===== config.mk =====
export PLATFORM = ihp-sg13g2
export DESIGN_NAME = acc_reg32_flat
export DESIGN_NICKNAME = d
export VERILOG_FILES = /design/src/rtl/acc_reg32_if.sv /design/src/rtl/acc_reg32.sv /design/src/flat_wrapper.sv
export SDC_FILE = /design/constraint.sdc
export NUM_CORES = 1
export LEC_CHECK = 0
export ABC_AREA = 1
export BUFFER_PORTS_ARGS = -buffer_cell sg13g2_buf_2
export CORE_ASPECT_RATIO = 0.5
export CORE_UTILIZATION = 60
export DETAILED_ROUTE_END_ITERATION = 12
export GPL_TIMING_DRIVEN = 0
export PLACE_DENSITY = 0.91
export SLEW_MARGIN = 20
export SYNTH_ARGS = -nofsm -noshare
export SYNTH_HDL_FRONTEND = slang
export SYNTH_SLANG_ARGS = --single-unit

===== constraint.sdc =====
create_clock -name clk -period 3.7 [get_ports clk]
set_input_delay 0.37 -clock clk [delete_from_list [all_inputs] [get_ports clk]]
set_output_delay 0.37 -clock clk [all_outputs]
set_load 0.02 [all_outputs]

===== src/rtl/acc_reg32_if.sv =====
// Handshake bundle between the MAC partial-sum source, the accumulator and the ReLU side.
// The slave modport is the accumulator's view; master is the driver/consumer view.
interface acc_reg32_if #(
    parameter int DW = 32
);
    logic                 in_valid;
    logic                 in_ready;
    logic signed [DW-1:0] in_data;
    logic                 in_first;
    logic                 in_last;
    logic signed [DW-1:0] bias;
    logic                 out_valid;
    logic                 out_ready;
    logic signed [DW-1:0] out_data;
    logic                 out_ovf;
    logic                 proto_err;

    modport slave (
        input  in_valid, in_data, in_first, in_last, bias, out_ready,
        output in_ready, out_valid, out_data, out_ovf, proto_err
    );

    modport master (
        output in_valid, in_data, in_first, in_last, bias, out_ready,
        input  in_ready, out_valid, out_data, out_ovf, proto_err
    );
endinterface


===== src/rtl/acc_reg32.sv =====
// Group accumulator feeding ReLU/requantise: bias-seeded sum of signed partial sums,
// one held result under valid/ready, with per-group overflow flag and framing-error pulse.
module acc_reg32 #(
    parameter int DW  = 32,
    parameter bit SAT = 1'b1
) (
    input  logic        clk,
    input  logic        rst,
    acc_reg32_if.slave  bus
);

    typedef enum logic [1:0] {IDLE = 2'd0, ACC = 2'd1, HOLD = 2'd2} state_t;

    state_t               state_q;
    state_t               state_d;
    logic                 out_valid_q;
    logic signed [DW-1:0] acc_q;
    logic                 ovf_q;
    logic                 proto_err_q;

    logic                 in_ready_c;
    logic                 accept;
    logic                 do_seed;
    logic                 do_add;
    logic                 err_c;
    logic [DW:0]          seed_res;
    logic [DW:0]          add_res;

    // Returns {overflow, result}; the add is done one bit wider so the true sign is kept.
    function automatic logic [DW:0] add_chk(input logic signed [DW-1:0] a,
                                            input logic signed [DW-1:0] b);
        logic signed [DW:0]   s;
        logic                 ovf;
        logic signed [DW-1:0] res;
        s   = {a[DW-1], a} + {b[DW-1], b};
        ovf = (a[DW-1] == b[DW-1]) && (s[DW-1] != a[DW-1]);
        if (ovf && SAT)
            res = a[DW-1] ? {1'b1, {(DW-1){1'b0}}} : {1'b0, {(DW-1){1'b1}}};
        else
            res = s[DW-1:0];
        return {ovf, res};
    endfunction

    assign seed_res = add_chk(bus.bias, bus.in_data);
    assign add_res  = add_chk(acc_q, bus.in_data);

    // State register; out_valid is registered alongside so it never glitches.
    always_ff @(posedge clk or posedge rst) begin
        if (rst) begin
            state_q     <= IDLE;
            out_valid_q <= 1'b0;
        end else begin
            state_q     <= state_d;
            out_valid_q <= (state_d == HOLD);
        end
    end

    // Next state; a beat accepted in HOLD can only happen with out_ready=1,
    // so HOLD then follows the IDLE rules in the same cycle.
    always_comb begin
        state_d = state_q;
        do_seed = 1'b0;
        do_add  = 1'b0;
        err_c   = 1'b0;
        case (state_q)
            IDLE, HOLD: begin
                if (state_q == HOLD && bus.out_ready)
                    state_d = IDLE;
                if (accept) begin
                    if (bus.in_first) begin
                        do_seed = 1'b1;
                        state_d = bus.in_last ? HOLD : ACC;
                    end else begin
                        err_c   = 1'b1;
                        state_d = IDLE;
                    end
                end
            end
            ACC: begin
                if (accept) begin
                    if (bus.in_first) begin
                        do_seed = 1'b1;
                        err_c   = 1'b1;
                    end else begin
                        do_add  = 1'b1;
                    end
                    state_d = bus.in_last ? HOLD : ACC;
                end
            end
            default: state_d = IDLE;
        endcase
    end

    // Outputs; in_ready depends on state and out_ready only.
    always_comb begin
        in_ready_c = (state_q == HOLD) ? bus.out_ready : 1'b1;
        accept     = bus.in_valid && in_ready_c;
    end

    always_ff @(posedge clk or posedge rst) begin
        if (rst) begin
            acc_q       <= '0;
            ovf_q       <= 1'b0;
            proto_err_q <= 1'b0;
        end else begin
            proto_err_q <= err_c;
            if (do_seed) begin
                acc_q <= seed_res[DW-1:0];
                ovf_q <= seed_res[DW];
            end else if (do_add) begin
                acc_q <= add_res[DW-1:0];
                ovf_q <= ovf_q | add_res[DW];
            end
        end
    end

    assign bus.in_ready  = in_ready_c;
    assign bus.out_valid = out_valid_q;
    assign bus.out_data  = acc_q;
    assign bus.out_ovf   = ovf_q;
    assign bus.proto_err = proto_err_q;

endmodule

===== src/flat_wrapper.sv =====
// flat-port wrapper written by rule: the top's interface ports become plain ports
module acc_reg32_flat 
#(
    parameter int DW  = 32,
    parameter bit SAT = 1'b1
)
  (clk, rst, bus_in_valid, bus_in_data, bus_in_first, bus_in_last, bus_bias, bus_out_ready, bus_in_ready, bus_out_valid, bus_out_data, bus_out_ovf, bus_proto_err);
  acc_reg32_if #(.DW(DW)) bus_i ();
  input  logic clk;
  input  logic rst;
  input wire logic [$bits(bus_i.in_valid)-1:0] bus_in_valid;
  input wire logic [$bits(bus_i.in_data)-1:0] bus_in_data;
  input wire logic [$bits(bus_i.in_first)-1:0] bus_in_first;
  input wire logic [$bits(bus_i.in_last)-1:0] bus_in_last;
  input wire logic [$bits(bus_i.bias)-1:0] bus_bias;
  input wire logic [$bits(bus_i.out_ready)-1:0] bus_out_ready;
  output wire logic [$bits(bus_i.in_ready)-1:0] bus_in_ready;
  output wire logic [$bits(bus_i.out_valid)-1:0] bus_out_valid;
  output wire logic [$bits(bus_i.out_data)-1:0] bus_out_data;
  output wire logic [$bits(bus_i.out_ovf)-1:0] bus_out_ovf;
  output wire logic [$bits(bus_i.proto_err)-1:0] bus_proto_err;
  assign bus_i.in_valid = bus_in_valid;
  assign bus_i.in_data = bus_in_data;
  assign bus_i.in_first = bus_in_first;
  assign bus_i.in_last = bus_in_last;
  assign bus_i.bias = bus_bias;
  assign bus_i.out_ready = bus_out_ready;
  assign bus_in_ready = bus_i.in_ready;
  assign bus_out_valid = bus_i.out_valid;
  assign bus_out_data = bus_i.out_data;
  assign bus_out_ovf = bus_i.out_ovf;
  assign bus_proto_err = bus_i.proto_err;
  acc_reg32 #(.DW(DW), .SAT(SAT)) u_core (.clk(clk), .rst(rst), .bus(bus_i));
endmodule

==> results of run 1 <==
[kinds of logic after synthesis]
kind of cell,count (synthesis),synth area share (%)
flops,36,18.3
buf+inv,134,12.3
compound gates,104,11.3
xor+xnor,52,7.82
simple gates,565,50.3
[per-stage QoR]
stage	hold WS, ns	total power, W	instances
after floorplan	0.322	0.00215	891
after global placement	0.273	0.00248	995
after detailed placement	0.282	0.00256	1018
after CTS	0.290	0.00287	1031
after global routing	0.311	0.00308	1031
final	0.286	0.00286	1031
[cell usage after synthesis (2+ instances only)]
library cell	instances	area share, %
a21oi_2	27	4.1
nand2b_1	34	3.2
inv_1	96	5.4
nand2b_2	5	0.75
and2_1	6	0.56
or2_2	2	0.23
xnor2_1	27	4.1
nand2_1	245	18
nor2b_1	27	2.5
inv_4	4	0.45
nand3_1	42	3.9
buf_16	6	2.8
a21oi_1	39	3.7
dfrbpq_1	36	18
buf_1	2	0.15
or2_1	6	0.56
nor2_1	62	4.7
xor2_1	25	3.8
buf_4	3	0.45
o21ai_1	38	3.6
buf_2	6	0.56
nand4_1	3	0.34
nand2_2	127	14
buf_8	6	1.5
nor2_2	5	0.56
inv_2	9	0.68
[layout make-up]
class,instances,area share (%)
plain buffers,24,4.92
clock buffers,9,1.93
clock inverters,4,0.198
inverters,110,5.91
multi-input cells,721,60.9
flip-flops and latches,36,16.0
repair buffers,127,10.1
[placed cells by master, fill, tap and decap left out]
master / netlist / routed
a21oi_2: 27 / 27
o21ai_1: 38 / 38
nand2b_1: 34 / 34
nor2b_1: 27 / 27
inv_2: 9 / 9
or2_2: 2 / 2
nand3_1: 42 / 42
buf_1: 2 / 25
buf_4: 3 / 3
nand2_2: 127 / 127
nor2_2: 5 / 5
nand2b_2: 5 / 5
dfrbpq_1: 36 / 36
inv_1: 96 / 100
dlygate4sd2_1: 1 / 1
xor2_1: 25 / 25
nand4_1: 3 / 3
inv_8: 1 / 1
nor2_1: 62 / 62
and2_1: 6 / 6
buf_16: 6 / 6
nand3b_1: 1 / 1
buf_2: 6 / 110
buf_8: 6 / 15
a21oi_1: 39 / 39
inv_4: 4 / 4
nand2_1: 245 / 245
or2_1: 6 / 6
xnor2_1: 27 / 27
[power by group]
group          switching, W  internal (W)
registers          0.000112      0.000767
logic              0.000944      0.000741
clock network      0.000118      0.000182
total               0.00117       0.00169
[worst max-delay path: cells and delay by family]
family / cells / cell delay, ns
AOI/OAI and AO/OA: 2 / 0.34
buffers and inverters: 4 / 0.48
and+or+nand+nor: 31 / 2.22
[path summary, 6_finish.rpt]
check	endpoint	slack, ns	cells after the start
worst max-delay path	u_core.bus.out_data[0]$_DFFE_PP0P_	0.34	37
worst min-delay path	u_core.bus.out_ovf$_DFFE_PP0P_	0.29	2
worst max register to register	u_core.bus.out_data[0]$_DFFE_PP0P_	0.40	36
min in group asynchronous	u_core.bus.out_data[17]$_DFFE_PP0P_	0.53	3
worst min register to register	u_core.bus.out_ovf$_DFFE_PP0P_	0.29	2
max in group asynchronous	u_core.bus.out_data[0]$_DFFE_PP0P_	2.64	5
[layer usage]
metal | vias to the layer above | track usage [%] | wire (um)
Metal2 | 2447 | 25.2 | 10900
Metal3 | 121 | 15.7 | 8380
Metal4 | 0 | 0 | 639
Metal5 | - | 0 | 0
Metal1 | 3024 | - | -
[registers in the layout, summed over array words and instances (netlist names)]
register              flops
u_core.state_q            1
u_core.bus.proto_err      1
u_core.bus.out_data      32
u_core.bus.out_valid      1
u_core.bus.out_ovf        1
==> results.ini, run 1 <==
[synthesis]
ys_types=29
syn_area_per_cell_um2=10.8
ys_seq_area_share_pct=18.3
ys_warn_count=1
synth_seq_cells=36
synth_cells=891
synth_fp_nets=961
synth_flop_cell=dfrbpq_1
syn_area_um2=9650

[layout]
final_util_pct=70.6
fillers=849
seq_area_um2=1760
diodes=0
finalInstanceArea_um2=11000
multi_input_area_um2=6690
syn_to_final_growth_pct=13.9
layout-drive-gt1-share_pct=30.5
nNetsFinal=1099

[worst_setup_path]
critPathLaunchType=input port
timing.critical_path.mode_cell=nand2_2
reg2reg_from=u_core.bus.out_data[0]$_DFFE_PP0P_
worst_setup_path_end_kind=register
worstPathMaxFanout=8
crit_type=in2reg
cp.required_ns=3.75
crit_slowest_cell=buf_1
critPathMaxStageDelay_ns=0.21
critPathLaunch=bus_in_data[0]
cp.arrival_ns=3.42

[detailed_routing]
routed_via_density=5.42
wirelength_mm=19.9
drtIter0Drc=326
vias=5592
dr.pass1.iters=4
wl_per_cell_um=19.3
drcViolationCount=0
final_antenna_net_count=0

[hold_path]
hold_class=reg2reg
hp-start=u_core.bus.out_ovf$_DFFE_PP0P_

[sta]
fin_crit_sh_pct=90.8
worst_slack_ns=0.340
finalHoldViolCount=0
rsz0062_at_grt=false
max_freq_mhz=298
tightest_slew_ns=0.297
skew_ns=0.00440
slew_violations=0
relSlewSlack_pct=88.1
setup_violations=0
fin_tns_setup_ns=0
drv_fanout=0
min_period_ns=3.36

[global_routing]
grt_overflow=0
grtUsageTotal_pct=9.99
grt_pass1_vias=5496
grt_antenna_before_repair=0
grt_max_degree=9
grt_pass1_wl_mm=32.5

[pwr]
p_per_area_nw_per_um2=261
p_leak_nw=352
ir_drop_v=0.00545

[cts]
h-tree-depth=3
postCtsSetupBuffers=0
cts_tree=built
cts_root_buffer=buf_8
numCtsBuffers=9
clock_path_buffers=2
cts_hold_buf=0
clkSinkCount=36
clk_latency_ns=0.17
clkTransAtPathRegs_ns=0.03
cts_resized=0

[place]
port_buffers=104
postPlaceCellArea_um2=10800
hpwl_mm=17.1
place_congestion=0.491
post-place-ws_ns=0.192

[floorplanning]
start_util_pct=62.0
io_pins=106
dieArea_um2=26700
die_w_um=214
coreArea_um2=15600
core.rowCount=23
die_y_um=125
tap_cells=0

[run]
max_cap_violations=0

[outcome]
status=complete, no violations

No activity file was read; power rests on OpenSTA's default activity.
==> run 2, diff against run 1 <==
Settings changed: CAP_MARGIN set to 20, GPL_TIMING_DRIVEN 0 to 1, REMOVE_ABC_BUFFERS set to 1.
==> run 2 against run 1 <==
Count of clock-buffer cells in the layout is the same. Sequential power about the same. Global-route usage fell by 0.31 points. Largest cell class unchanged. Critical path depth down 2. Largest power group unchanged. Final area decreased by 4.1%.
==> results.ini, run 2 (synthesis gave the netlist of run 1 again) <==
[floorplanning]
start_util_pct=62.0
tap_cells=0
io_pins=106
die_y_um=125
dieArea_um2=26700
core.rowCount=23
die_w_um=214
coreArea_um2=15600

[sta]
min_period_ns=3.23
rsz0062_at_grt=false
finalHoldViolCount=0
relSlewSlack_pct=87.0
slew_violations=0
drv_fanout=0
setup_violations=0
skew_ns=0.00341
worst_slack_ns=0.467
max_freq_mhz=309
tightest_slew_ns=0.326
fin_tns_setup_ns=0
fin_crit_sh_pct=87.4

[worst_setup_path]
crit_type=in2reg
crit_slowest_cell=buf_1
timing.critical_path.mode_cell=nand2_2
critPathLaunchType=input port
worst_setup_path_end_kind=register
r2r_end=u_core.bus.out_data[21]$_DFFE_PP0P_
critPathMaxStageDelay_ns=0.26
cp.required_ns=3.75
reg2reg_from=u_core.bus.out_data[0]$_DFFE_PP0P_
r2r_cells=34
cp.arrival_ns=3.29
worstPathMaxFanout=8
rrSetupSlack_ns=0.51

[hold_path]
hold-path-endpoint=u_core.bus.out_ovf$_DFFE_PP0P_
worstHoldPathCells=2
hold_class=reg2reg
hp-start=u_core.bus.out_ovf$_DFFE_PP0P_

[cts]
clkSinkCount=36
clk_latency_ns=0.17
postCtsSetupBuffers=0
cts_hold_buf=0
cts_resized=0
cts_tree=built
numCtsBuffers=9
clock_path_buffers=2
clkTransAtPathRegs_ns=0.03
h-tree-depth=3
cts_root_buffer=buf_8

[place]
hpwl_mm=16.6
place_congestion=0.489
post-place-ws_ns=0.289
postPlaceCellArea_um2=10300
dp.cells=1004
port_buffers=105

[detailed_routing]
drcViolationCount=0
routed_via_density=5.46
vias=5552
wl_per_cell_um=19.2
final_antenna_net_count=0
wirelength_mm=19.5
dr.pass1.iters=5
drtIter0Drc=371

[pwr]
swShare_pct=42.4
combPwrFrac_pct=56.9
pwr-share-seq_pct=32.1
pwr-share-clk_pct=11.0
p_per_area_nw_per_um2=261
p_leak_nw=377
power_switching_w=0.00116
ir_drop_v=0.0162
intPower_w=0.00158

[global_routing]
grt_antenna_before_repair=0
grt_pass1_vias=5459
grtUsageTotal_pct=9.68
grt_pass1_wl_mm=31.5
grt_overflow=0
grt_max_degree=9

[layout]
diodes=0
final_util_pct=67.7
layout_commonest_cell=nand2_1
nNetsFinal=1085
final_cells=1017
largest_register_ffs=32
syn_to_final_growth_pct=9.29
final_cell_mix=nand2_1, nand2_2, buf_2, inv_1, nor2_1
layout-drive-gt1-share_pct=29.3
finalInstanceArea_um2=10500

[run]
max_cap_violations=0

[outcome]
status=complete, no violations

[run 2: area by class of cell]
cell class | count | area (um^2)
Multi-Input combinational cell | 721 | 6690
Fill cell | 845 | 5020
Sequential cell | 36 | 1760
Timing Repair Buffer | 137 | 1200
Inverter | 110 | 650
Clock buffer | 9 | 212
Clock inverter | 4 | 21.8
[run 2: critical path, delay by kind of cell]
| family | cells | cell delay [ns] |
|---|---|---|
| AO/OA/AOI/OAI | 2 | 0.31 |
| buffers and inverters | 2 | 0.34 |
| AND/OR/NAND/NOR | 31 | 2.24 |
[run 2: worst max path at each step]
| stage | cells past startpoint | slack, ns | end | startpoint |
|---|---|---|---|---|
| detailed placement | 35 | 0.29 | u_core.bus.out_data[23]$_DFFE_PP0P_ | bus_in_data[0] |
| CTS | 35 | 0.48 | u_core.bus.out_data[3]$_DFFE_PP0P_ | bus_in_data[0] |
| finish | 35 | 0.47 | u_core.bus.out_data[21]$_DFFE_PP0P_ | bus_in_data[0] |
| floorplan | 33 | -0.04 | u_core.bus.out_data[23]$_DFFE_PP0P_ | bus_in_data[0] |
| global placement | 40 | 0.39 | u_core.bus.out_data[2]$_DFFE_PP0P_ | bus_in_data[0] |
| global route | 35 | 0.19 | u_core.bus.out_data[23]$_DFFE_PP0P_ | bus_in_data[0] |
[run 2: per-stage QoR]
stage	hold slack (ns)	total power [W]
after global routing	0.320	0.00295
final	0.300	0.00275
after floorplan	0.322	0.00206
after CTS	0.302	0.00275
after global placement	0.281	0.00238
after detailed placement	0.293	0.00244
[run 2: metal layers]
layer | GRT usage, % | wire length [um] | vias up
Metal1 | - | - | 2999
Metal2 | 25.4 | 10800 | 2386
Metal3 | 14.2 | 7860 | 163
Metal4 | 0.232 | 797 | 4
Metal5 | 0 | 16 | -
[run 2: power by group through the flow]
stage | logic, W | registers, W | clock network, W
after detailed placement | 0.00155 | 0.000886 | 0
after global routing | 0.00172 | 0.000902 | 0.000325
after CTS | 0.00156 | 0.000883 | 0.000307
after floorplan | 0.00111 | 0.000950 | 0
after global placement | 0.00149 | 0.000883 | 0
final | 0.00157 | 0.000882 | 0.000302
